==> src/rtl/jtpang_objdma_if.sv <==
// jtpang_objdma_if: Z80 bus handshake, VRAM read port and object table write port
// seen from the DMA controller (master) and its environment (slave).
interface jtpang_objdma_if;
    logic       busrq;
    logic       busak_n;
    logic [8:0] dma_addr;
    logic [7:0] dma_din;
    logic       tbl_we;
    logic [9:0] tbl_addr;
    logic [7:0] tbl_din;
    modport master(output busrq, dma_addr, tbl_we, tbl_addr, tbl_din, input busak_n, dma_din);
    modport slave(input busrq, dma_addr, tbl_we, tbl_addr, tbl_din, output busak_n, dma_din);
endinterface

==> src/rtl/jtpang_objdma.sv <==
// jtpang_objdma: copies the VRAM object area into the idle half of the object table.
// Optional JTPANG_DMA_VBL_EN: a trigger only starts the transfer during vertical blank.
module jtpang_objdma #(
    parameter int LEN = 512
) (
    input  logic clk,
    input  logic rst,
    input  logic cen,
    input  logic LVBL,
    input  logic dma_go,
    output logic bank,
    output logic busy,
    jtpang_objdma_if.master bus
);
    localparam logic [2:0] IDLE = 3'd0, REQ = 3'd1, XFER = 3'd2, FLUSH = 3'd3, REL = 3'd4;
    localparam logic [8:0] LAST = 9'(LEN - 1);

    logic [2:0] st;
    logic [8:0] addr;
    logic [9:0] wr_a;
    logic       wr_v, rq, go_l, lvbl_l, pending, swap_pend;
    logic       go_edge, vbl_fall, start;

    assign go_edge  = dma_go & ~go_l;
    assign vbl_fall = lvbl_l & ~LVBL;
`ifdef JTPANG_DMA_VBL_EN
    assign start = (go_edge | pending) & ~LVBL;
`else
    assign start = go_edge | pending;
`endif

    assign bus.busrq    = rq;
    assign bus.dma_addr = addr;
    assign bus.tbl_we   = wr_v;
    assign bus.tbl_addr = wr_a;
    // VRAM data arrives one step after its address, i.e. during the write step
    assign bus.tbl_din  = wr_v ? bus.dma_din : 8'd0;

    always_ff @(posedge clk or posedge rst) begin
        if (rst) begin
            st        <= IDLE;
            addr      <= 9'd0;
            wr_a      <= 10'd0;
            wr_v      <= 1'b0;
            rq        <= 1'b0;
            go_l      <= 1'b0;
            lvbl_l    <= 1'b0;
            pending   <= 1'b0;
            swap_pend <= 1'b0;
            bank      <= 1'b0;
            busy      <= 1'b0;
        end else if (cen) begin
            go_l    <= dma_go;
            lvbl_l  <= LVBL;
            wr_v    <= 1'b0;
            wr_a    <= 10'd0;
            pending <= pending | go_edge;
            if (swap_pend && vbl_fall) begin
                bank      <= ~bank;
                swap_pend <= 1'b0;
            end
            case (st)
                IDLE: if (start) begin
                    st      <= REQ;
                    rq      <= 1'b1;
                    busy    <= 1'b1;
                    addr    <= 9'd0;
                    pending <= 1'b0;
                end
                REQ: if (!bus.busak_n) st <= XFER;
                // a stolen bus freezes both the address and the write stage
                XFER: if (!bus.busak_n) begin
                    wr_v <= 1'b1;
                    wr_a <= {~bank, addr};
                    if (addr == LAST) st <= FLUSH;
                    else addr <= addr + 9'd1;
                end
                FLUSH: begin
                    st        <= REL;
                    rq        <= 1'b0;
                    swap_pend <= 1'b1;
                end
                REL: if (bus.busak_n) begin
                    st   <= IDLE;
                    busy <= 1'b0;
                end
                default: st <= IDLE;
            endcase
        end
    end
endmodule
==> src/flat_wrapper.sv <==
// flat-port wrapper written by rule: the top's interface ports become plain ports
module jtpang_objdma_flat 
#(
    parameter int LEN = 512
)
  (clk, rst, cen, LVBL, dma_go, bank, busy, bus_busrq, bus_dma_addr, bus_tbl_we, bus_tbl_addr, bus_tbl_din, bus_busak_n, bus_dma_din);
  jtpang_objdma_if bus_i ();
  input  logic clk;
  input  logic rst;
  input  logic cen;
  input  logic LVBL;
  input  logic dma_go;
  output logic bank;
  output logic busy;
  output wire logic [$bits(bus_i.busrq)-1:0] bus_busrq;
  output wire logic [$bits(bus_i.dma_addr)-1:0] bus_dma_addr;
  output wire logic [$bits(bus_i.tbl_we)-1:0] bus_tbl_we;
  output wire logic [$bits(bus_i.tbl_addr)-1:0] bus_tbl_addr;
  output wire logic [$bits(bus_i.tbl_din)-1:0] bus_tbl_din;
  input wire logic [$bits(bus_i.busak_n)-1:0] bus_busak_n;
  input wire logic [$bits(bus_i.dma_din)-1:0] bus_dma_din;
  assign bus_busrq = bus_i.busrq;
  assign bus_dma_addr = bus_i.dma_addr;
  assign bus_tbl_we = bus_i.tbl_we;
  assign bus_tbl_addr = bus_i.tbl_addr;
  assign bus_tbl_din = bus_i.tbl_din;
  assign bus_i.busak_n = bus_busak_n;
  assign bus_i.dma_din = bus_dma_din;
  jtpang_objdma #(.LEN(LEN)) u_core (.clk(clk), .rst(rst), .cen(cen), .LVBL(LVBL), .dma_go(dma_go), .bank(bank), .busy(busy), .bus(bus_i));
endmodule
==> config.mk <==
export PLATFORM = asap7
export DESIGN_NAME = jtpang_objdma_flat
export DESIGN_NICKNAME = d
export VERILOG_FILES = /design/src/rtl/jtpang_objdma_if.sv /design/src/rtl/jtpang_objdma.sv /design/src/flat_wrapper.sv
export SDC_FILE = /design/constraint.sdc
export NUM_CORES = 1
export LEC_CHECK = 0
export BUFFER_PORTS_ARGS = -buffer_cell BUFx2_ASAP7_75t_R
export CAP_MARGIN = 40
export CORE_MARGIN = 1
export CORE_UTILIZATION = 30
export CORNER = BC
export DETAILED_ROUTE_END_ITERATION = 8
export GPL_ROUTABILITY_DRIVEN = 0
export GPL_TIMING_DRIVEN = 0
export PLACE_DENSITY = 0.56
export SYNTH_ARGS = -nofsm -noshare
export SYNTH_HDL_FRONTEND = slang
export SYNTH_SLANG_ARGS = --single-unit
==> constraint.sdc <==
# times in ps, capacitances in fF
create_clock -name clk -period 540 [get_ports clk]
set_clock_uncertainty 20 [all_clocks]
set_input_delay 27 -clock clk [delete_from_list [all_inputs] [get_ports clk]]
set_output_delay 27 -clock clk [all_outputs]
set_load 2 [all_outputs]
==> results.md, run 1 <==
- For the worst setup path, the data arrival time is 240 ps.
- The setup path with the least slack is of type reg -> reg.
- The cell area power density is between 10000 and 15000 nW/um^2.
- The number of filler instances in the final layout is 417.
- The worst max-slew margin expressed relative to the limit is about two thirds.
- Tracing the worst setup path back leads to its startpoint at u_core.bus.dma_addr[0]$_DFFE_PP0P_.
- In this run the static leakage power is approximately 15 nW.
- The number of stages on the worst hold path is 3.
- From left edge to right edge, the die measures 10.79 um.
- The startpoint identified for the worst register-to-register timing path is u_core.bus.dma_addr[0]$_DFFE_PP0P_.
- The number of global-route vias before repair is about 1700.
- Setup repair after global routing left no endpoint under its margin.
- Based on the critical path, the design can be clocked at up to approximately 4200 MHz.
- Synthesis inferred 30 register bits.
- The top cell types in the final layout, fill and taps aside, are BUFx2 (63), INVx1 (34), DFFASRHQNx1 (30), TIEHIx1 (30), AND2x2 (12).
- The wire length after detailed routing is between 400 and 500 um.
- The floorplan step defined a die boundary enclosing about 120 sq um.
- The count of pins over their slew limit is 0.
- After layout, the minimum clock period comes to 235.9 ps.
- The post-route cell area is between 30 and 40 sq um.
- In the final layout, the share of cells above drive strength 1 is between 30% and 40%.
- After the flow finishes, the layout carries non-filler instances totaling roughly 320.
- After the first detailed-routing iteration, the DRC count stood at 56.
- The minimum hold slack is 1.085 ps.
- Dividing the detail-routed wire length by the instance count gives 1.547 um.
- CTS placed an instance of BUFx2 at the clock tree root.
- The required time at the worst-slack endpoint is approximately 540 ps.
- After synthesis, the cell types taking the most area are DFFASRHQNx1 (49%), INVx1 (6.4%), AO32x1 (5.5%).
- Once detail routing completed, the nets flagged for antenna violations numbered 0.
- The share of the Yosys chip area taken by registers is between 40% and 50%.
- The maximum level of the CTS H-tree is 2.
- Across the VDD grid, the largest voltage drop is 2.471 mV.
- At the end of the flow, the number of nets in the layout was roughly 270.
- The number of buffers on the longest clock path is 2.
- The cell taking the most area after synthesis is DFFASRHQNx1.
- The placed wire-length estimate is approximately 370 um.
- The M2 routed wirelength after detailed routing is about 200 um.
- The number of antenna diodes in the final layout is 0.
- The number of placed I/O pins is 45.
- The top cell type by area accounts for about 49% of the synthesized area.
- The portion of the clock cycle consumed by the worst path in the final layout is about 44%.
- The floorplan die height is 10.79 um.
- The count of buffers added on input and output ports is 43.
- Entering global routing, the biggest net connects 17 pins.
- The detailed-routing iteration count for the pre-antenna-repair pass is 3.
- Along the worst path, the maximum fanout reaches 10.
- The end of the worst register-to-register path is u_core.bus.dma_addr[2]$_DFFE_PP0P_.
- For this run, the number of Yosys warnings is 1.
- The worst setup path is captured at a flip-flop.
- The placed instances occupy a cell area of approximately 30 sq um.
- Detailed routing placed a total of between 200 and 250 um of wire on M3.
- The most common cell after layout, fill and taps aside is BUFx2.
- Summing every instance area after synthesis gives between 20 and 25 sq um.
- For this configuration, the core starts out at a cell density of a little under a third.
- Across the run, the number of max-cap violations was 0.
- Synthesis handed over a netlist of between 150 and 200 instances.
- Including well taps, the total number of placed cells is about 300.
- The commonest register cell after synthesis is DFFASRHQNx1.
- The highest-delay cell along the critical path is DFFASRHQNx1.
- The total setup buffers inserted after CTS is 0.
- The largest single stage delay on the critical path is around 57 ps.
- The first global-routing pass estimated a little under 800 um of wire.
- The initialized floorplan defines 32 standard-cell rows.
- The number of gates given a new drive strength after cts is 0.
- After global routing the overflow that remains totals 0.
- Clock-pin slew was measured on the worst setup and hold paths at 20 ps.
- The DRC violations left is 0.
- In the global route stage, overall resource usage came out at ~5.4%.
- The via count of the routed design is 1750.
- After detailed routing, the M4 layer carries 55 um of wire.
- The core area is 75.58 sq um.
- A synthesized cell averages between 0.1 and 0.15 sq um.
- The launching element type of the critical path is a flip-flop.
- The routed via count divided by cell count is about 5.5.
- The fraction of synthesis flops using an asynchronous set or reset pin is 100.0%.
- The class of the tightest hold or removal check is in -> reg.
- The later-pin clock latency in the skew report is approximately 36 ps.
- Traced cell by cell, the critical path runs through OR4x1 -> OR4x1 -> OA211x2 -> BUFx6f -> OAI21x1 -> AO32x1.
- The cell count of the worst reg-to-reg path is 6.
- The transition at the pin with the smallest max-transition slack is roughly 110 ps.
- The start point of the worst min-delay path is bus_busak_n.
- The CTS buffer count is 5.
- In this run, post-CTS hold repair placed 6 buffers.
- Setup violations remaining at the end of the flow were counted as 0.
- Adding up every negative setup slack in the final design gives 0 ps.
- The netlist uses 27 different library cells.
- The worst hold path terminates at u_core.bus.tbl_we$_DFFE_PP0P_.
- The most common cell type on the critical path is OR4x1.
- For this design, the sink count on the clock tree is 30.
- The flow ran to the end, and the final reports show no timing, DRC or antenna violations.
- The slack of the worst reg-to-reg path is ~300 ps.
- The total count of hold-check failures in the final report is 0.
- Relative to the synthesized area, the layout overhead comes to 32.01%.
- The TritonCTS clock tree is done.
## where the power goes
part	leakage (nW)	switching (W)	internal, W
Clock	0.304	0.0000272	0.0000172
Combinational	11.1	0.000110	0.0000900
Sequential	3.20	0.0000152	0.0000974
## sequential cells by signal, indices dropped and copies added, names as in the netlist
register             cells
u_core.lvbl_l            1
u_core.pending           1
u_core.st                3
u_core.bus.busrq         1
u_core.busy              1
u_core.bus.tbl_we        1
u_core.bank              1
u_core.bus.tbl_addr     10
u_core.go_l              1
u_core.swap_pend         1
u_core.bus.dma_addr      9
## layout make-up
cell class	instances	area (sq um)	share of cell area, %
tie	30	1.312	4.288
tap	64	1.866	6.098
buffer	10	0.9477	3.097
sequential	30	11.37	37.16
inverter	35	1.545	5.050
multi-input combinational	90	9.273	30.30
timing repair buffer	50	3.776	12.34
clock buffer	7	0.5103	1.667
## worst max-delay path: cells and delay by family, from the launching register on
kind            cells  cell delay [ps]
flops               1               57
compound gates      3               54
simple gates        2               72
buf+inv             1               18
## per-stage QoR
step	utilization [%]	setup WS, ps	power, W
after floorplan	-	318.3	0.0002715
after global placement	38.97	306.9	0.0003143
after detailed placement	39.24	306.3	0.0003166
after CTS	40.49	302.5	0.0003612
after global routing	40.49	297.8	0.0003725
final	40.49	304.1	0.0003573
## how the worst max path moves through the flow
stage	end	slack [ps]	depth (start not counted)
CTS	u_core.bus.dma_addr[2]$_DFFE_PP0P_	302	6
detailed placement	u_core.bus.dma_addr[2]$_DFFE_PP0P_	306	6
global route	u_core.bus.dma_addr[2]$_DFFE_PP0P_	298	6
global placement	u_core.bus.dma_addr[2]$_DFFE_PP0P_	307	6
floorplan	u_core.bus.dma_addr[2]$_DFFE_PP0P_	318	6
finish	u_core.bus.dma_addr[2]$_DFFE_PP0P_	304	6
## cell usage after synthesis, types with 4 or more instances
cell          n
OR4x1         4
OAI21x1       8
OA21x2        6
BUFx2         7
AND2x2       12
AO21x1        7
INVx1        34
OR2x2         4
AO32x1       11
NAND2x1       9
DFFASRHQNx1  30
OR3x1         6
AND3x1        4
## metal layers
layer | vias up | part of all wire [%] | GRT usage (%)
M7 | - | 0 | 0
M6 | 0 | 0 | 0
M5 | 0 | 3.5 | 2.296
M4 | 18 | 11 | 2.460
M3 | 90 | 44 | 9.611
M2 | 953 | 41 | 12.43
M1 | 689 | - | -
## cell families (layout without fill, tap and decap cells)
| kind of cell | Yosys count | in the layout | share of synthesized area [%] |
|---|---|---|---|
| buffers and inverters | 45 | 102 | 10.75 |
| xor gates and xnor gates | 2 | 2 | 1.384 |
| AOI/OAI and AO/OA | 40 | 40 | 19.43 |
| DFF | 30 | 30 | 49.06 |
| other | 1 | 30 | 0.1887 |
| and+or+nand+nor | 48 | 48 | 19.18 |
(Power assumes the default switching activity.)
==> run 2, diff against run 1 <==
clock period = 230 ps   (was 540 ps; I/O delays follow)
==> run 2 against run 1 <==
Effect of this change:
- non-clock buffer count is 10 higher
- count of clock-buffer cells in the layout stayed put
- cell area is 2.5% higher
- wire length is 1.4% higher
- power is 140% higher
- register-to-register slack worse by 300 ps
- sequential power is 130% higher
- via count is 4.0% higher
- critical endpoint is now u_core.bus.dma_addr[0]$_DFFE_PP0P_
==> results.md, run 2 (synthesis gave the netlist of run 1 again) <==
- The run finished with clean final reports.
- The pin count of the biggest net entering global routing is 17.
- The final layout net count is between 200 and 300.
- The clock passes through at most 2 buffers.
- The setup slack at placement is -3.701 ps.
- The detailed-routing iteration count for the pre-antenna-repair pass is 2.
- In this run, CTS created clock tree buffers numbering 5.
- The critical path's top delay family is simple AND/OR/NAND/NOR gates.
- The wire length after detailed routing is 496 um.
- The worst path in the final design needs a cycle of roughly 230 ps, including I/O delays and setup.
- The number of filler instances in the final layout is roughly 420.
- The number of rows created at floorplan is 32.
- The mean routed wirelength per cell is approximately 1.5 um.
- The portion of the clock cycle consumed by the worst path in the final layout is between 90% and 100%.
- The DRC violations left is 0.
- Data on the critical path arrives at its endpoint at between 200 and 250 ps.
- Summed over all cells, the static leakage comes to around 15 nW.
- For this design the ratio of total power to cell area is approximately 27000 nW/um^2.
- The number of port buffers is 43.
- The final global-route overflow total is 0.
- The via count of the routed design is about 1800.
- The TritonCTS clock tree is done.
- The floorplan step set the die width to between 10 and 15 um.
- The slowest stage of the critical path is the DFFASRHQNx1 cell.
- The synthesis-to-layout area growth is 35.35%.
- The maximum ir drop on the vdd rail is between 5 and 6 mV.
- For this run, the top clock speed supported by timing is between 4000 and 5000 MHz.
- The number of clock sinks is 30.
- The number of violations reported at the end of detailed-routing iteration 0 is between 50 and 60.
- In this run the number of H-tree levels came out at 2.
- Clock-pin slew was measured on the worst setup and hold paths at just over 20 ps.
- The class of the tightest hold or removal check is in -> reg.
- The library cells used most frequently in the layout, excluding fill and tap cells, are BUFx2 (70), INVx1 (34), DFFASRHQNx1 (30), TIEHIx1 (30), AND2x2 (12).
- The HPWL after detailed placement is 366.1 um.
- The post-route cell area is approximately 31 sq um.
- In this run the worst path has a maximum fanout of 10.
- The all-layer global routing usage is under 10%.
- Max-cap violations in this run came to 0.
- For the final routed database, the setup TNS stands at 0 ps.
- The number of placed I/O pins is 45.
- Final hold analysis gives a worst-case slack of 1.224 ps.
- The slack of the worst reg-to-reg path is around 3.2 ps.
- Together, buffers and inverters on the worst path number 1.
- The most common cell type on the critical path is OR4x1.
- The global-route wire length before repair is ~800 um.
- Data on the critical path is required at its endpoint by 233 ps.
- The routed via count divided by cell count is ~5.6.
- Traced cell by cell, the critical path runs through OR4x1 -> OR4x1 -> OA211x2 -> BUFx6f -> OR2x2 -> OAI21x1.
- The stage delay of the slowest cell on the critical path is 50 ps.
- Across all setup checks in the final design, the least slack found is ~3.2 ps.
- The area of placed instances is roughly 30 sq um.
- Setup violations remaining at the end of the flow were counted as 0.
- The most common cell after layout, fill and taps aside is BUFx2.
- The register with the most flip-flops in the layout has 10 of them.
- The post-route netlist has 40.84% of its cells at a drive strength greater than 1.
- Cells fill 41.51% of the core in the end.
- The die area is approximately 120 sq um.
- The final antenna diode count is 0.
- STA classifies the critical path startpoint as a flip-flop.
- The kind of end point of the critical path is a flip-flop.
- The floorplan die height is approximately 11 um.
- The starting density of the core is between 30% and 40%.
- The core region is around 76 sq um.
- The total count of hold-check failures in the final report is 0.
- The number of global-route vias before repair is 1725.
- For the pin with the worst max-slew slack, the measured transition is approximately 110 ps.
- The CTS root buffer is BUFx2.
- The later-pin clock latency in the skew report is approximately 36 ps.
- Setup repair after global routing left no endpoint under its margin.
- The worst max-slew margin expressed relative to the limit is around 66%.
- The count of pins over their slew limit is 0.
- The residual antenna-violating net count after detailed routing is 0.
- The category of the most critical setup path is reg -> reg.
==> run 2: changes by cell type in the layout (fill, tap and decap cells not counted) <==
| cell | before | now |
|---|---|---|
| BUFx3 | 0 | 3 |
| BUFx2 | 63 | 70 |
==> run 2: worst paths after layout <==
kind,from,to,depth (start not counted)
max,u_core.bus.dma_addr[3]$_DFFE_PP0P_,u_core.bus.dma_addr[0]$_DFFE_PP0P_,6
min,dma_go,u_core.pending$_DFFE_PP0P_,5
max reg2reg,u_core.bus.dma_addr[3]$_DFFE_PP0P_,u_core.bus.dma_addr[0]$_DFFE_PP0P_,6
min reg2reg,u_core.swap_pend$_DFFE_PP0P_,u_core.swap_pend$_DFFE_PP0P_,1
max in group asynchronous,rst,u_core.bus.tbl_addr[2]$_DFFE_PP0P_,5
min in group asynchronous,rst,u_core.bus.tbl_addr[7]$_DFFE_PP0P_,4
==> run 2: cell type report <==
cell class                      instances  area (sq um)  area share, %
Buffer                                 10        0.9477          3.020
Sequential cell                        30         11.37          36.25
Inverter                               35         1.545          4.926
Timing Repair Buffer                   60         4.549          14.50
Tap cell                               64         1.866          5.948
Clock buffer                            7        0.5103          1.626
Multi-Input combinational cell         90         9.273          29.55
Tie cell                               30         1.312          4.182
==> run 2: metrics by stage <==
stage	power (W)	cells
6_report	0.0008556	326
5_1_grt	0.0008912	326
4_1_cts	0.0008610	325
3_5_place_dp	0.0007433	303
3_3_place_gp	0.0007379	302
2_1_floorplan	0.0006375	195
==> run 2: where the power goes <==
part | switching, W | leakage [nW] | total (W) | internal (W)
Sequential | 0.0000297 | 3.20 | 0.000258 | 0.000229
Clock | 0.0000640 | 0.304 | 0.000104 | 0.0000403
Combinational | 0.000269 | 11.7 | 0.000493 | 0.000224
Total | 0.000363 | 15.2 | 0.000856 | 0.000493
==> run 2: worst min-delay path, cell delays in order <==
cell and delay, ps:
BUFx2 10, BUFx2 13, NAND2x1 10, AO21x1 18, OAI22x1 7
==> run 2: metal layers <==
| metal | up-vias | global-route usage, % | routed length [um] |
|---|---|---|---|
| M7 | - | 0 | 0 |
| M6 | 0 | 0 | 0 |
| M1 | 709 | - | - |
| M2 | 1000 | 12.59 | 200 |
| M5 | 0 | 2.296 | 17 |
| M3 | 93 | 9.967 | 223 |
| M4 | 18 | 2.460 | 54 |
==> run 2: timing repair <==
action	in CTS	in global routing
pin swaps	0	1
gates resized for setup	0	0
endpoints found under the hold margin	27	0
endpoints found under the setup margin	6	5
hold buffers	13	0
setup buffers	2	1
==> run 3, diff against run 2 <==
CORE_UTILIZATION = 54   (was 30)
GPL_TIMING_DRIVEN = not set   (was 0)
PLACE_DENSITY = 0.86   (was 0.56)
RECOVER_POWER = 25   (was not set)
==> run 3 against run 2 <==
Effect of this change:
- flip-flop and latch count stayed put
- maximum frequency is 2.4% higher
- die area is 37% lower
- count of clock-buffer cells in the layout is 1 higher
- sequential share of layout area is 0.65 points higher
- cell area is 1.8% lower
- final cell count is 5.8% lower
- setup slack better by 5.4 ps
- via count is 2.9% higher
- clock power is 48% higher
- critical path depth is 1 lower
- core utilization is 35 points higher
- largest cell class unchanged
- highest routed layer unchanged
==> results.md, run 3 (synthesis gave the netlist of run 1 again) <==
- The total count of hold-check failures in the final report is 0.
- Dividing total power by cell area gives a power density of around 29000 nW/um^2.
- Once detail routing completed, the nets flagged for antenna violations numbered 0.
- Across all hold checks on the routed design, the worst slack comes to roughly 2.2 ps.
- The final global-route overflow total is 0.
- The path length in cells of the critical path is 5.
- The worst register-to-register path begins at u_core.bus.dma_addr[2]$_DFFE_PP0P_.
- The class of the tightest hold or removal check is in -> reg.
- The portion of the clock cycle consumed by the worst path in the final layout is a little over nine tenths.
- Setup repair after global routing left no endpoint under its margin.
- The maximum level of the CTS H-tree is 2.
- The most common cell type on the critical path is OR4x1.
- The die boundary width is 8.552 um.
- The initialized floorplan defines 23 standard-cell rows.
- After floorplanning, the core was sized to cover just over 40 sq um.
- For the final routed database, the setup TNS stands at 0 ps.
- The CTS root buffer is BUFx2.
- Buffers inserted during clock tree synthesis total 5.
- The M2 routed wirelength after detailed routing is between 150 and 200 um.
- Max-cap violations in this run came to 0.
- STA classifies the critical path endpoint as a flip-flop.
- The combined buffer and inverter count along the critical path is 0.
- After detailed routing, the number of remaining DRC violations is 0.
- Traced cell by cell, the critical path runs through OR4x1 -> OR4x1 -> OA211x2 -> OA21x2 -> OAI22x1.
- The critical path ends at u_core.bus.dma_addr[6]$_DFFE_PP0P_.
- The slack of the worst reg-to-reg path is roughly 8.6 ps.
- The time the final worst path needs with I/O delays and setup is approximately 220 ps.
- VDD sags by at most about 9.0 mV.
- The final count of negative-setup-slack endpoints is 0.
- The first global-routing pass estimated 789 um of wire.
- The number of filler instances in the final layout is ~200.
- The routed design has about 470 um of wire.
- Using the TritonRoute via totals, the vias-per-cell ratio works out to approximately 6.1.
- During placement, the flow inserted port buffers numbering 44.
- In the detailed route, the total length drawn on M4 is about 53 um.
- The via count of the routed design is 1873.
- Across every metal layer, demand over resource in global routing totals 8.429%.
- The library cell used most frequently in the layout, excluding fill and tap cells, is BUFx2.
- between 40 and 50 I/O pins were placed.
- The number of gates given a new drive strength after cts is 0.
- The number of clock sinks is 30.
- The maximum operating frequency is 4516 MHz.
- The first element of the critical path is u_core.bus.dma_addr[2]$_DFFE_PP0P_.
- Cells with a size suffix above 1 make up around two fifths of the layout.
- The starting density of the core is slightly below 60%.
- The floorplan die height is between 8 and 9 um.
- The pin count of the biggest net entering global routing is 31.
- The number of violations reported at the end of detailed-routing iteration 0 is 49.
- Cells fill approximately 77% of the core in the end.
- The highest net fanout along the worst path is 11.
- The leakage power total is about 15 nW.
- The number of flip-flops in the largest register is 10.
- The setup slack after layout is between 8 and 9 ps.
- The critical path's top delay family is compound AO/OA/AOI/OAI gates.
- The clock passes through at most 2 buffers.
- Data on the critical path is required at its endpoint by between 200 and 250 ps.
- The number of global-route vias before repair is 1825.
- The final antenna diode count is 0.
- The count of hold-fix buffers inserted at cts is 13.
- The number of stages on the worst hold path is 6.
- The die covers roughly 73 sq um.
- TritonCTS built the clock tree.
- The clock transition at the register clock pins on the worst setup and hold paths after CTS is 21 ps.
- The wire-length estimate of the detail-placed layout is approximately 350 um.
- The cell count of the worst reg-to-reg path is 5.
- The count of pins over their slew limit was 0.
- Headroom to the max-slew limit came out at 70.04%.
- The critical path is of the reg -> reg type.
- Dividing the detail-routed wire length by the instance count gives 1.544 um.
- The M3 wire length is 232 um.
- The highest-delay cell along the critical path is DFFASRHQNx1.
- STA puts the critical path data arrival time at 224 ps.
- The final layout net count is approximately 270.
- The worst register-to-register path ends at u_core.bus.dma_addr[6]$_DFFE_PP0P_.
- The run finished with clean final reports.
- The detailed-routing iteration count for the pre-antenna-repair pass is 2.
- The transition at the pin with the smallest max-transition slack is around 96 ps.
- For this run, the slowest stage of the critical path takes between 50 and 60 ps.
- The launching element type of the critical path is a flip-flop.
- The top cell types in the final layout, fill and taps aside, are BUFx2 (64), INVx1 (34), DFFASRHQNx1 (30), TIEHIx1 (30), AND2x2 (12).
- The synthesis-to-layout area growth is 32.96%.
- Post-CTS timing repair inserted 0 buffers for setup.
- At the later pin of the worst-skew pair, clock insertion delay measures approximately 37 ps.
- The setup slack at placement is 13.78 ps.
run 3: power by group:
| part | total, W | switching (W) | leakage [nW] | internal, W |
|---|---|---|---|---|
| clock network | 0.000154 | 0.0000665 | 0.674 | 0.0000874 |
| registers | 0.000271 | 0.0000425 | 3.20 | 0.000229 |
| logic | 0.000455 | 0.000250 | 11.3 | 0.000206 |
| total | 0.000880 | 0.000359 | 15.2 | 0.000522 |
run 3: final cells by class:
type / count / area (sq um) / area share, %
Tie cell: 30 / 1.312 / 4.257
Inverter: 35 / 1.545 / 5.014
Timing Repair Buffer: 68 / 5.088 / 16.51
Sequential cell: 30 / 11.37 / 36.90
Multi-Input combinational cell: 90 / 9.273 / 30.09
Clock buffer: 8 / 0.8894 / 2.886
Tap cell: 46 / 1.341 / 4.352
run 3: layer usage:
layer,track usage [%],share of wire [%],up-vias
M7,0,0,-
M6,0,0,0
M5,4.296,5.5,0
M4,3.507,11,30
M3,16.54,49,146
M2,17.12,34,991
M1,-,-,706
run 3: worst min-delay path by stage:
| stage | end | from | slack [ps] |
|---|---|---|---|
| 6_report | u_core.lvbl_l$_DFFE_PP0P_ | LVBL | 2 |
| 3_3_place_gp | u_core.bus.tbl_we$_DFFE_PP0P_ | cen | 9 |
| 5_1_grt | u_core.lvbl_l$_DFFE_PP0P_ | LVBL | 0.8 |
| 2_1_floorplan | u_core.go_l$_DFFE_PP0P_ | dma_go | -4 |
| 3_5_place_dp | u_core.go_l$_DFFE_PP0P_ | dma_go | 10 |
| 4_1_cts | u_core.bank$_DFFE_PP0P_ | rst | 0.4 |
run 3: stage by stage:
| stage | power, W | cells | cell area, sq um |
|---|---|---|---|
| 3_3_place_gp | 0.0007187 | 285 | 28.93 |
| 4_1_cts | 0.0008835 | 306 | 30.76 |
| 2_1_floorplan | 0.0006375 | 195 | 24.45 |
| 5_1_grt | 0.0009144 | 307 | 30.82 |
| 3_5_place_dp | 0.0007234 | 285 | 28.93 |
| 6_report | 0.0008805 | 307 | 30.82 |
run 3: worst register-to-register path, stage by stage (launching register included):
cell and delay (ps):
DFFASRHQNx1 51, OR4x1 32, OR4x1 33, OA211x2 40
OA21x2 22, OAI22x1 8
